$ cat src/rtl/lcd_init_if.sv
// Bus between the HD44780 init sequencer and the display side: the reinit request,
// the LCD pins, init_done/cmd_idx, and a debug view of the sequencer state.
interface lcd_init_if;
  logic       reinit;
  logic       lcd_rs;
  logic       lcd_rw;
  logic       lcd_en;
  logic [7:0] lcd_data;
  logic       init_done;
  logic [2:0] cmd_idx;
  logic [2:0] dbg_state;

  // reinit is a one-cycle request with no ready: it is acted on only while
  // init_done is high, and is silently dropped in every other state.
  modport master (
    input  reinit,
    output lcd_rs, lcd_rw, lcd_en, lcd_data, init_done, cmd_idx, dbg_state
  );

  modport slave (
    output reinit,
    input  lcd_rs, lcd_rw, lcd_en, lcd_data, init_done, cmd_idx, dbg_state
  );
endinterface

$ cat src/rtl/lcd_init.sv
// HD44780 8-bit power-on initialisation sequencer (8 commands, timed enable strobes).
// Define LCD_INIT_CURSOR_EN to turn the cursor and blink on in the final display-on command.
module lcd_init #(
  parameter int T_POWERUP = 750000,
  parameter int T_EN      = 20,
  parameter int T_CMD     = 2500,
  parameter int T_FS1     = 205000,
  parameter int T_CLEAR   = 100000
) (
  input  logic       clk,
  input  logic       rst,
  lcd_init_if.master bus
);

  localparam int M1    = (T_POWERUP > T_EN) ? T_POWERUP : T_EN;
  localparam int M2    = (M1 > T_CMD) ? M1 : T_CMD;
  localparam int M3    = (M2 > T_FS1) ? M2 : T_FS1;
  localparam int T_MAX = (M3 > T_CLEAR) ? M3 : T_CLEAR;
  localparam int CNT_W = $clog2(T_MAX + 1);

`ifdef LCD_INIT_CURSOR_EN
  localparam logic [7:0] DISP_ON = 8'h0F;
`else
  localparam logic [7:0] DISP_ON = 8'h0C;
`endif

  typedef enum logic [2:0] {
    S_POWERUP = 3'd0,
    S_SETUP   = 3'd1,
    S_PULSE   = 3'd2,
    S_WAIT    = 3'd3,
    S_DONE    = 3'd4
  } state_e;

  state_e             state_q, state_d;
  logic [2:0]         idx_q, idx_d;
  logic [CNT_W-1:0]   cnt_q, cnt_d;
  logic [CNT_W-1:0]   limit;
  logic               last;
  logic [7:0]         cmd_byte;

  always_ff @(posedge clk or posedge rst) begin
    if (rst) begin
      state_q <= S_POWERUP;
      idx_q   <= 3'd0;
      cnt_q   <= '0;
    end else begin
      state_q <= state_d;
      idx_q   <= idx_d;
      cnt_q   <= cnt_d;
    end
  end

  always_comb begin
    cmd_byte = 8'h38;
    case (idx_q)
      3'd4:    cmd_byte = 8'h08;
      3'd5:    cmd_byte = 8'h01;
      3'd6:    cmd_byte = 8'h06;
      3'd7:    cmd_byte = DISP_ON;
      default: cmd_byte = 8'h38;
    endcase
  end

  // The first function-set and the clear need the long settle times.
  always_comb begin
    limit = CNT_W'(1);
    case (state_q)
      S_POWERUP: limit = CNT_W'(T_POWERUP);
      S_PULSE:   limit = CNT_W'(T_EN);
      S_WAIT: begin
        if (idx_q == 3'd0)      limit = CNT_W'(T_FS1);
        else if (idx_q == 3'd5) limit = CNT_W'(T_CLEAR);
        else                    limit = CNT_W'(T_CMD);
      end
      default:   limit = CNT_W'(1);
    endcase
    last = (cnt_q == limit - CNT_W'(1));
  end

  // The counter only runs in timed states and returns to zero on every exit.
  always_comb begin
    state_d = state_q;
    idx_d   = idx_q;
    cnt_d   = '0;
    case (state_q)
      S_POWERUP: begin
        if (last) begin
          state_d = S_SETUP;
          idx_d   = 3'd0;
        end else begin
          cnt_d = cnt_q + CNT_W'(1);
        end
      end
      S_SETUP: state_d = S_PULSE;
      S_PULSE: begin
        if (last) state_d = S_WAIT;
        else      cnt_d   = cnt_q + CNT_W'(1);
      end
      S_WAIT: begin
        if (last) begin
          if (idx_q == 3'd7) begin
            state_d = S_DONE;
          end else begin
            state_d = S_SETUP;
            idx_d   = idx_q + 3'd1;
          end
        end else begin
          cnt_d = cnt_q + CNT_W'(1);
        end
      end
      S_DONE: begin
        if (bus.reinit) begin
          state_d = S_SETUP;
          idx_d   = 3'd0;
        end
      end
      default: state_d = S_POWERUP;
    endcase
  end

  // Outputs decode straight from the state register so reset clears them at once.
  assign bus.lcd_rs    = 1'b0;
  assign bus.lcd_rw    = 1'b0;
  assign bus.lcd_en    = (state_q == S_PULSE);
  assign bus.lcd_data  = (state_q == S_SETUP || state_q == S_PULSE || state_q == S_WAIT)
                         ? cmd_byte : 8'h00;
  assign bus.init_done = (state_q == S_DONE);
  assign bus.cmd_idx   = idx_q;
  assign bus.dbg_state = state_q;

endmodule

$ cat src/flat_wrapper.sv
// flat-port wrapper written by rule: the top's interface ports become plain ports
module lcd_init_flat 
#(
  parameter int T_POWERUP = 750000,
  parameter int T_EN      = 20,
  parameter int T_CMD     = 2500,
  parameter int T_FS1     = 205000,
  parameter int T_CLEAR   = 100000
)
  (clk, rst, bus_reinit, bus_lcd_rs, bus_lcd_rw, bus_lcd_en, bus_lcd_data, bus_init_done, bus_cmd_idx, bus_dbg_state);
  lcd_init_if bus_i ();
  input  logic clk;
  input  logic rst;
  input wire logic [$bits(bus_i.reinit)-1:0] bus_reinit;
  output wire logic [$bits(bus_i.lcd_rs)-1:0] bus_lcd_rs;
  output wire logic [$bits(bus_i.lcd_rw)-1:0] bus_lcd_rw;
  output wire logic [$bits(bus_i.lcd_en)-1:0] bus_lcd_en;
  output wire logic [$bits(bus_i.lcd_data)-1:0] bus_lcd_data;
  output wire logic [$bits(bus_i.init_done)-1:0] bus_init_done;
  output wire logic [$bits(bus_i.cmd_idx)-1:0] bus_cmd_idx;
  output wire logic [$bits(bus_i.dbg_state)-1:0] bus_dbg_state;
  assign bus_i.reinit = bus_reinit;
  assign bus_lcd_rs = bus_i.lcd_rs;
  assign bus_lcd_rw = bus_i.lcd_rw;
  assign bus_lcd_en = bus_i.lcd_en;
  assign bus_lcd_data = bus_i.lcd_data;
  assign bus_init_done = bus_i.init_done;
  assign bus_cmd_idx = bus_i.cmd_idx;
  assign bus_dbg_state = bus_i.dbg_state;
  lcd_init #(.T_POWERUP(T_POWERUP), .T_EN(T_EN), .T_CMD(T_CMD), .T_FS1(T_FS1), .T_CLEAR(T_CLEAR)) u_core (.clk(clk), .rst(rst), .bus(bus_i));
endmodule
$ cat config.mk
export PLATFORM = ihp-sg13g2
export DESIGN_NAME = lcd_init_flat
export DESIGN_NICKNAME = d
export VERILOG_FILES = /design/src/rtl/lcd_init_if.sv /design/src/rtl/lcd_init.sv /design/src/flat_wrapper.sv
export SDC_FILE = /design/constraint.sdc
export NUM_CORES = 1
export LEC_CHECK = 0
export BUFFER_PORTS_ARGS = -buffer_cell sg13g2_buf_2
export CAP_MARGIN = 10
export CORE_MARGIN = 17
export CORE_UTILIZATION = 59
export CTS_CLUSTER_DIAMETER = 120
export CTS_CLUSTER_SIZE = 8
export DETAILED_ROUTE_END_ITERATION = 6
export PLACE_DENSITY = 0.84
export SYNTH_ARGS = -nofsm -noshare
export SYNTH_HDL_FRONTEND = slang
export SYNTH_SLANG_ARGS = --single-unit
$ cat constraint.sdc
create_clock -name clk -period 1.75 [get_ports clk]
set_input_delay 0.2625 -clock clk [delete_from_list [all_inputs] [get_ports clk]]
set_output_delay 0.2625 -clock clk [all_outputs]
set_load 0.01 [all_outputs]
# Word-level counts from Yosys, hierarchy flattened
# Index checks and enable logic that the tools add are counted.
# Widths: inputs -> output; s select.
# totals
ff_bits	26
wordCells	46
out_inout_bits	18
# op_classes
n_reduce_logical	8
n_mux	18
add_sub_neg	3
eq_ne	14
# op_table
op	n
$mux 20	3
$pmux 20 s3	1
$mux 3	9
$pmux 6 s4	1
$add 20x1->20 const B	1
$eq 20x20->1	1
$sub 20x1->20 const B	1
$mux 17	1
$eq 3x3->1 const B	5
$pmux 3 s5	1
$pmux 3 s3	1
$eq 3x2->1 const B	2
$logic_not 3->1	2
$mux 6	1
$ne 2x1->1 const B	3
$reduce_and 5->1	1
$ne 2x2->1 const B	2
$reduce_and 4->1	1
$add 3x1->3 const B	1
$eq 3x1->1 const B	1
$reduce_bool 3->1	1
$reduce_or 3->1	1
$logic_or 1x1->1	2

# Longest topological paths before layout
# Gate-level depths: netlist of run 1.
# depth
ltp_word	8
depth_mapped	13
ltp_nobuf	8

# Least setup slack after synthesis of run 1
# OpenSTA, ideal clock, no wires.
# synth_timing
kind	register to register
from	register u_core.state_q[2] (netlist: u_core.bus.dbg_state[2])
to	register u_core.cnt_q[14]
path_buffers	5
path_stages_with_launch	14
setup_time_ns	0.120
arrival_ns	1.433
slack_ns	0.197
synth_period_minus_slack_ns	1.553
path_cell_list	dfrbpq_1 -> buf_16 -> nand3b_1 -> buf_4 -> nor4_2 -> mux2_1 -> a22oi_1 -> nor3_2 -> and2_1 -> buf_8 -> or2_1 -> buf_8 -> buf_16 -> nor2_2
# synth_between
elab_chain_cells	6
elab_cells_between_ends	9
cone_classes	add/sub: 1; eq/ne: 3; mux: 3; reduce/logical: 2
# synth_rtl
item	line_no	text
start: declaration	lcd_init.sv:35	state_e state_q, state_d;
start signal: assignment	lcd_init.sv:48	state_q <= state_d;
$eq 3x2->1 / $logic_not 3->1 (equally long branches)	lcd_init.sv:68, lcd_init.sv:86	
$pmux 20 s3	lcd_init.sv:68	case (state_q)
$sub 20x1->20	lcd_init.sv:78	last = (cnt_q == limit - CNT_W'(1));
$eq 20x20->1	lcd_init.sv:78	
$mux 20	lcd_init.sv:88, lcd_init.sv:97, lcd_init.sv:101	
$mux 20 *	n/a	
via u_core.cnt_d[14]	lcd_init.sv:37	logic [CNT_W-1:0] cnt_q, cnt_d;
end signal: assignment	lcd_init.sv:50	cnt_q <= cnt_d;
end: declaration	lcd_init.sv:37	
# The timed path passes the listed nets; every way through them passes the cells marked *.
# A chain may end at the register's enable or synchronous reset.

# Worst setup path after layout of run 1
# layout_timing
from	register u_core.state_q[2] (netlist: u_core.bus.dbg_state[2])
to	register u_core.cnt_q[15]
# Same word-level chain as after synthesis.

==> results of run 1 <==
==> critical path, stage by stage, from the launching register on <==
cell and delay (ns):
dfrbpq_1 0.26, nand3b_1 0.15, buf_2 0.14, nor4_1 0.17
a21o_1 0.11, a22oi_1 0.08, nor3_2 0.14, and2_1 0.13
or2_1 0.10, buf_2 0.16, nor2_2 0.06
==> timing repair <==
item                       4_1_cts  5_1_grt
hold buffers                     0        0
setup endpoints to repair        0       21
gates resized for setup          0        4
==> placed cells by master (no fill, tap or decap), types with 3 or more instances in the layout <==
cell type  synthesis  final
mux2_1             4      4
nor3_1             6      6
xnor2_1           11     11
buf_2              1     20
dfrbpq_1          26     24
nor2_2            10     10
a21oi_1            8      8
buf_4              4      5
a21o_1             4      4
a22oi_1            5      5
nand3_1            9      9
xor2_1            11     11
nand2_1           12     12
nand4_1            4      4
nand3b_1           3      3
tielo              1      4
and2_1            10     10
nor2_1            27     27
or2_1              3      3
o21ai_1            7      7
buf_1              6     10
inv_1              7      9
==> layout make-up <==
cell class | instances | area, µm² | share of cell area
clock buffers | 5 | 72.58 | 0.02217
repair buffers | 30 | 254.0 | 0.07761
inverters | 7 | 38.10 | 0.01164
tie cells | 4 | 29.03 | 0.008869
flip-flops and latches | 26 | 1277 | 0.3902
clock inverters | 2 | 10.89 | 0.003326
multi-input cells | 151 | 1591 | 0.4861
==> sequential cells by signal (all words and copies together), names as in the netlist <==
| name | count |
|---|---|
| u_core.cnt_q | 20 |
| u_core.bus.dbg_state | 3 |
| u_core.bus.cmd_idx | 3 |
==> how the worst max path moves through the flow <==
| stage | end | cells past startpoint | slack, ns |
|---|---|---|---|
| after detailed placement | u_core.bus.cmd_idx[1] | 10 | 0.08 |
| after floorplan | u_core.cnt_q[14] | 13 | 0.20 |
| after global routing | u_core.cnt_q[11] | 10 | 0.01 |
| after CTS | u_core.bus.cmd_idx[1] | 10 | 0.08 |
| after global placement | u_core.bus.cmd_idx[1] | 10 | 0.16 |
| final | u_core.cnt_q[15] | 10 | 0.14 |
==> power by group <==
part / switching (mW) / internal [mW] / total, mW
Sequential: 0 / 0.781 / 0.781
Clock: 0.135 / 0.109 / 0.244
Combinational: 0.0103 / 0.00231 / 0.0127
==> per-layer routing <==
layer	global-route usage	wire length [µm]	vias up
Metal1	-	-	730
Metal2	0.1793	2759	669
Metal3	0.09906	2239	52
Metal4	0.003407	210	0
Metal5	0	0	-
==> logic make-up after synthesis <==
group | count (synthesis) | share of synthesized area
other cells | 1 | 0.002298
simple gates | 98 | 0.2895
buf+inv | 22 | 0.09076
mux | 4 | 0.02298
compound gates | 27 | 0.09012
flops | 26 | 0.4032
xor+xnor | 22 | 0.1011
==> per-stage QoR <==
stage	setup WS (ns)	power, mW	hold WS (ns)
3_3_place_gp	0.1582	0.8035	0.2968
6_report	0.1361	1.037	0.2399
5_1_grt	0.01492	1.066	0.2295
2_1_floorplan	0.1968	0.8005	0.2792
4_1_cts	0.08366	1.041	0.2381
3_5_place_dp	0.08333	0.8038	0.3068
==> metrics.yaml, run 1 <==
floorplanning:
  core_um2: 4932
  start_util: 0.6405
  design.die.area_um2: 11490
  ioPinCount: 21
  die_w_um: 107.2
  tapCellCount: 0
  num_rows: 18
  die_h_um: 107.2
placement:
  dp_hpwl_mm: 4.010
  dp_cells: 218
  placed_area_um2: 3182
  io_buffers: 16
  place_congestion: 0.4819
finish:
  postLayoutCoreUtil: 0.6637
  fin_cells: 225
  syn_to_final_growth_pct: 3.619
  layout.nets: 228
  antenna-diode-count: 0
  n_fill_cell: 259
  layout-drive-gt1-share: 0.1911
  stdcell_area_um2: 3273
clocking:
  cts_tree: "done"
  cts_max_level: 2
  clockBufferDepth: 2
  clkLatencyLatePin_ns: 0.20
  postCtsSetupBuffers: 0
  cts-root-buf: "buf_4"
  cts_buffers: 5
  cts.sink_count: 26
  clkTransAtPathRegs_ns: 0.05
routing:
  vias_per_cell: 6.449
  remaining_drc_errors: 0
  antenna_left: 0
  first_pass_iters: 4
  drtIter0Drc: 80
  wirelength_mm: 5.209
  wl_per_cell_um: 23.15
  num_vias: 1451
status:
  status: "complete, no violations"
synthesis:
  syn-cell-area_um2: 3159
  netlist_instances: 200
  yosys_warnings: 1
  syn_area_per_cell_um2: 15.79
  synth.yosys.seq_area_share: 0.4032
  synth_area_leaders: "dfrbpq_1, nor2_1, xnor2_1, xor2_1, nor2_2"
  synth_common_cells: "nor2_1, dfrbpq_1, nand2_1"
  synth_top_area_share: 0.4032
  synth_cell_types: 37
  ys_ff_latch: 26
  yosysMostFrequentCell: "nor2_1"
  synth_top_area_cell: "dfrbpq_1"
  ys.flop_type: "dfrbpq_1"
timing:
  max_freq_mhz: 619.6
  hold_viol: 0
  fin_crit_ns: 1.614
  fin_tns_setup_ns: 0
  clock_skew_ns: 0.003784
  setup_viol: 0
  rsz0062_at_grt: "no"
  drv_fanout: 0
  tightestPinTransition_ns: 0.2475
  slew_violations: 0
  slew_headroom: 0.9013
  finalCritPeriodShare: 0.9222
setup_path:
  regToRegEndpoint: "u_core.cnt_q[15]"
  start_kind: "register"
  critPathArrivalTime_ns: 1.70
  crit_path_start: "u_core.bus.dbg_state[2]"
  r2r_cells: 10
  cp.required_ns: 1.84
  r2r_slack_ns: 0.14
  crit_path_max_fanout: 8
  crit_type: "register to register"
  endpoint_kind: "register"
  r2r_start: "u_core.bus.dbg_state[2]"
pwr:
  powerDensity_nw_per_um2: 316.9
  vdd_drop_max_v: 0.003514
  leakage_nw: 115.9
hold_path:
  hold_class: "primary input to register"
  min_to: "u_core.bus.dbg_state[0]"
  min_from: "bus_reinit"
  min_path_cells: 3
job:
  cap_violations: 0
global_routing:
  antenna_found_initial: 0
  grt-ovfl-total: 0
  grt_max_degree: 9
  grt_pass1_vias: 1444
  grt_first_pass_wirelength_mm: 8.683
  grt_usage: 0.06791
(Power assumes the default switching activity.)
==> run 2, diff against run 1 <==
PLACE_DENSITY = not set   (was 0.84)
PLACE_DENSITY_LB_ADDON = 0.2   (was not set)
SKIP_CTS_REPAIR_TIMING = 1   (was not set)
==> run 2 against run 1 <==
Fmax up 0.19%. Combinational power up 5%. Power down 0.36%. First-iteration DRC count up 46%. Clock power down 2%. Die area unchanged. Sequential share of layout area down 0.53 points. Via count up 0.28%. Critical path depth unchanged. Routed wire length up 0.21%. Critical endpoint is now u_core.bus.dbg_state[0].
==> metrics.yaml, run 2 (synthesis results as in run 1) <==
status:
  status: "complete, no violations"
finish:
  layout.nets: 233  # +2.2%
  largest_register: "u_core.cnt_q"
  antenna-diode-count: 0  # unchanged
  stdcell_area_um2: 3319  # +1.4%
  final_cell_mix: "nor2_1, dfrbpq_1, buf_2, buf_1, nand2_1"
  final_common_cell: "nor2_1"
  syn_to_final_growth_pct: 5.055
  fin_cells: 230  # +2.2%
  layout-drive-gt1-share: 0.1957  # +0.004541
  largest_reg_flops: 20  # unchanged
routing:
  wl_metal4_um: 334  # +59%
  metal2Wirelength_mm: 2.588  # -6.2%
  remaining_drc_errors: 0  # unchanged
  wl_per_cell_um: 22.70  # -2.0%
  vias_per_cell: 6.326  # -1.9%
  wirelength_mm: 5.220  # +0.21%
  num_vias: 1455  # +0.28%
  wl_metal3_mm: 2.297  # +2.6%
  first_pass_iters: 4  # unchanged
  drtIter0Drc: 117  # +46%
  antenna_left: 0  # unchanged
global_routing:
  grt_pass1_vias: 1452  # +0.55%
  metal2_usage: 0.1716  # -0.007666
  grt-ovfl-total: 0  # unchanged
  top_usage_layer: "Metal2"
  antenna_found_initial: 0  # unchanged
  grt_usage: 0.06735  # -0.0005559
  grt_first_pass_wirelength_mm: 8.618  # -0.75%
  metal4_usage: 0.002981  # -0.0004259
  metal3_usage: 0.1033  # +0.004236
  grt_max_degree: 9  # unchanged
floorplanning:
  ioPinCount: 21  # unchanged
  start_util: 0.6405  # unchanged
  core_um2: 4932  # unchanged
  die_w_um: 107.2  # unchanged
  die_h_um: 107.2  # unchanged
  tapCellCount: 0  # unchanged
  num_rows: 18  # unchanged
  design.die.area_um2: 11490  # unchanged
placement:
  dp_cells: 222  # +1.8%
  place_congestion: 0.4742  # -1.6%
  dp_hpwl_mm: 4.051  # +1.0%
  io_buffers: 16  # unchanged
  placed_area_um2: 3215  # +1.0%
setup_path:
  endpoint_kind: "register"
  crit_path_max_fanout: 7  # -1
  start_kind: "register"
  cp.required_ns: 1.81  # -0.03 ns
  crit_type: "register to register"
  critPathArrivalTime_ns: 1.67  # -0.03 ns
timing:
  clock_skew_ns: 0.006971  # +0.003187 ns
  slew_violations: 0  # unchanged
  max_freq_mhz: 620.8  # +0.19%
  fin_crit_ns: 1.611  # -0.003076 ns
  finalCritPeriodShare: 0.9205  # -0.001758
  fin_tns_setup_ns: 0  # unchanged
  drv_fanout: 0  # unchanged
  hold_viol: 0  # unchanged
  tightestPinTransition_ns: 0.2396  # -0.007866 ns
  setup_viol: 0  # unchanged
  slew_headroom: 0.9044  # +0.003137
job:
  cap_violations: 0  # unchanged
hold_path:
  hold_class: "primary input to register"
clocking:
  clockBufferDepth: 2  # unchanged
  cts_tree: "done"
  clkTransAtPathRegs_ns: 0.05  # about the same
  clkLatencyLatePin_ns: 0.20  # about the same
  cts_max_level: 2  # unchanged
  cts-root-buf: "buf_4"
  cts_buffers: 5  # unchanged
  cts.sink_count: 26  # unchanged
pwr:
  leakage_nw: 111.6  # -3.7%
  vdd_drop_max_v: 0.003156  # -10%
  powerDensity_nw_per_um2: 311.4  # -1.7%
[run 2: cell types whose count changed in the layout (fill, tap and decap cells not counted), sizes merged]
cell	change
buf	+5
[run 2: cell type report]
| class | instances | area, µm² |
|---|---|---|
| Clock inverter | 2 | 10.89 |
| Clock buffer | 5 | 72.58 |
| Timing Repair Buffer | 35 | 297.6 |
| Inverter | 7 | 38.10 |
| Fill cell | 271 | 1613 |
| Sequential cell | 26 | 1277 |
| Tie cell | 4 | 29.03 |
| Multi-Input combinational cell | 151 | 1593 |
[run 2: worst max-delay path: stages (launching register included)]
cell and delay [ns]:
dfrbpq_1 0.22, buf_2 0.11, or3_1 0.17, or2_1 0.12, a221oi_1 0.14, nand3_1 0.14, nor3_2 0.14, and2_1 0.12
buf_2 0.12, a22oi_1 0.09, o21ai_1 0.10
[run 2: layer usage]
layer / part of all wire / vias to the layer above
Metal5: 0 / -
Metal4: 0.064 / 0
Metal3: 0.44 / 58
Metal2: 0.50 / 654
Metal1: - / 743
[run 2: worst paths after layout]
| kind | end | cells past startpoint | slack (ns) | from |
|---|---|---|---|---|
| worst max-delay path | u_core.bus.dbg_state[0] | 10 | 0.14 | u_core.bus.dbg_state[0] |
| worst min-delay path | u_core.bus.dbg_state[0] | 3 | 0.25 | bus_reinit |
| worst max register to register | u_core.bus.dbg_state[0] | 10 | 0.14 | u_core.bus.dbg_state[0] |
| worst min register to register | u_core.cnt_q[0] | 1 | 0.33 | u_core.cnt_q[0] |
| max in group asynchronous | u_core.cnt_q[0] | 4 | 0.91 | rst |
| min in group asynchronous | u_core.cnt_q[6] | 2 | 0.40 | rst |
[run 2: per-stage QoR]
step           setup WS, ns  hold WS [ns]    util  power, mW
4_1_cts             0.08713        0.2528  0.6689      1.036
3_5_place_dp         0.1117        0.3168  0.6520     0.8043
5_1_grt            -0.01030        0.2832  0.6729      1.058
6_report             0.1392        0.2537  0.6729      1.033
3_3_place_gp         0.1616        0.3008  0.6520     0.8036
2_1_floorplan        0.1968        0.2792       -     0.8005
[run 2: report_power, final]
part           switching, mW  internal [mW]
sequential                 0          0.781
clock                  0.130          0.109
combinational         0.0107        0.00264
total                  0.141          0.892
==> run 3, diff against run 2 <==
REMOVE_ABC_BUFFERS = 1   (was not set)
==> run 3 against run 2 <==
Fmax is 2.9% lower. Sequential power hardly changed. Final cell count is 1.7% higher. Power is 0.56% lower.
==> metrics.yaml, run 3 (synthesis results as in run 1) <==
status:
  status: "complete, no violations"
clocking:
  cts_buffers: 5  # unchanged
  cts_tree: "done"
  cts.sink_count: 26  # unchanged
  clkTransAtPathRegs_ns: 0.05  # about the same
  cts-root-buf: "buf_4"
  clkLatencyLatePin_ns: 0.19  # about the same
  clockBufferDepth: 2  # unchanged
  cts_max_level: 2  # unchanged
global_routing:
  grt_max_degree: 9  # unchanged
  grt_pass1_vias: 1381  # -4.9%
  antenna_found_initial: 0  # unchanged
  grt_first_pass_wirelength_mm: 8.704  # +1.0%
  grt_usage: 0.06856  # +0.001204
  grt-ovfl-total: 0  # unchanged
timing:
  rsz0062_at_grt: "yes"
  drv_fanout: 0  # unchanged
  fin_tns_setup_ns: 0  # unchanged
  setup_viol: 0  # unchanged
  fin_crit_ns: 1.658  # +0.04740 ns
  tightestPinTransition_ns: 0.2510  # +0.01135 ns
  max_freq_mhz: 603.1  # -2.9%
  finalCritPeriodShare: 0.9476  # +0.02709
  clock_skew_ns: 0.002330  # -0.004641 ns
  hold_viol: 0  # unchanged
  slew_violations: 0  # unchanged
  slew_headroom: 0.8999  # -0.004526
floorplanning:
  core_um2: 4932  # unchanged
  num_rows: 18  # unchanged
  die_w_um: 107.2  # unchanged
  die_h_um: 107.2  # unchanged
  start_util: 0.6405  # unchanged
  ioPinCount: 21  # unchanged
  design.die.area_um2: 11490  # unchanged
  tapCellCount: 0  # unchanged
routing:
  wl_per_cell_um: 22.82  # +0.53%
  first_pass_iters: 4  # unchanged
  num_vias: 1482  # +1.9%
  wirelength_mm: 5.339  # +2.3%
  vias_per_cell: 6.333  # +0.11%
  remaining_drc_errors: 0  # unchanged
  antenna_left: 0  # unchanged
  drtIter0Drc: 95  # -19%
setup_path:
  cp.required_ns: 1.81  # about the same
  regToRegEndpoint: "u_core.bus.dbg_state[0]"
  r2r_slack_ns: 0.09  # -0.05 ns
  crit_path_end: "u_core.bus.dbg_state[0]"
  r2r_cells: 10  # unchanged
  crit_path_start: "u_core.bus.dbg_state[1]"
  endpoint_kind: "register"
  start_kind: "register"
  critPathArrivalTime_ns: 1.71  # +0.04 ns
  crit_type: "register to register"
  r2r_start: "u_core.bus.dbg_state[1]"
  crit_path_max_fanout: 7  # unchanged
finish:
  antenna-diode-count: 0  # unchanged
  n_fill_cell: 239  # -12%
  largest_register: "u_core.cnt_q"
  largest_reg_flops: 20  # unchanged
  layout-drive-gt1-share: 0.2009  # +0.005203
  fin_cells: 234  # +1.7%
  stdcell_area_um2: 3371  # +1.6%
  layout.nets: 237  # +1.7%
  final_cell_mix: "nor2_1, dfrbpq_1, buf_2, buf_1, nand2_1"
  syn_to_final_growth_pct: 6.720
pwr:
  comb_power_share: 0.013  # about the same
  clkPwrFrac: 0.228  # -0.004
  powerDensity_nw_per_um2: 304.8  # -2.1%
  leakage_nw: 116.0  # +3.9%
  cellInternalPower_mw: 0.8922  # about the same
  switching_share: 0.1316  # -0.004681
  switchingPower_mw: 0.1353  # -4.0%
  power.total_mw: 1.028  # -0.56%
  vdd_drop_max_v: 0.003755  # +19%
  seqPwrFrac: 0.760  # +0.005
placement:
  io_buffers: 16  # unchanged
  dp_cells: 220  # -0.90%
  placed_area_um2: 3213  # about the same
  dp_hpwl_mm: 4.204  # +3.8%
  place_congestion: 0.4533  # -4.4%
hold_path:
  hold_class: "primary input to register"
job:
  cap_violations: 0  # unchanged
run 3: changes by cell type in the layout (fill, tap and decap cells not counted), sizes merged:
| cell | before | now |
|---|---|---|
| buf | 40 | 44 |
run 3: power groups by stage:
stage,registers [mW],logic (mW),clock network [mW]
after CTS,0.780,0.0127,0.240
after detailed placement,0.791,0.0128,0
after floorplan,0.791,0.00744,0
after global placement,0.791,0.0122,0
final,0.781,0.0129,0.234
after global routing,0.779,0.0145,0.264
run 3: worst min-delay path by stage:
| stage | slack [ns] | cells after the start | startpoint | end |
|---|---|---|---|---|
| after global routing | 0.26 | 3 | bus_reinit | u_core.bus.dbg_state[0] |
| after floorplan | 0.28 | 1 | u_core.cnt_q[0] | u_core.cnt_q[0] |
| final | 0.27 | 3 | bus_reinit | u_core.bus.dbg_state[0] |
| after CTS | 0.27 | 3 | bus_reinit | u_core.bus.dbg_state[0] |
| after detailed placement | 0.30 | 1 | u_core.cnt_q[0] | u_core.cnt_q[0] |
| after global placement | 0.30 | 1 | u_core.cnt_q[0] | u_core.cnt_q[0] |
run 3: layout make-up:
cell class	count	area, µm²	area share
clock inverters	2	10.89	0.003229
flip-flops and latches	26	1274	0.3778
multi-input cells	151	1604	0.4758
clock buffers	5	72.58	0.02153
tie cells	4	29.03	0.008611
repair buffers	39	342.9	0.1017
inverters	7	38.10	0.01130
run 3: per-stage QoR:
stage               hold WS, ns    util  worst slack [ns]
finish                   0.2740  0.6836           0.09177
global route             0.2639  0.6836          -0.02042
CTS                      0.2699  0.6685           0.06146
detailed placement       0.2992  0.6516           0.07989
global placement         0.2961  0.6516            0.1892
floorplan                0.2795       -           0.01892
run 3: critical path, stage by stage, from the launching register on:
cell,delay [ns]
dfrbpq_1,0.18
buf_2,0.11
or3_2,0.23
or2_1,0.12
a221oi_1,0.15
nand3_1,0.13
nor3_2,0.14
and2_1,0.13
buf_2,0.12
a22oi_1,0.08
o21ai_1,0.12
run 3: metal layers:
layer | wire [µm] | track usage | share of wire | vias up
Metal1 | - | - | - | 752
Metal5 | 0 | 0 | 0 | -
Metal2 | 2832 | 0.1831 | 0.53 | 682
Metal4 | 201 | 0.001278 | 0.038 | 0
Metal3 | 2305 | 0.1000 | 0.43 | 48
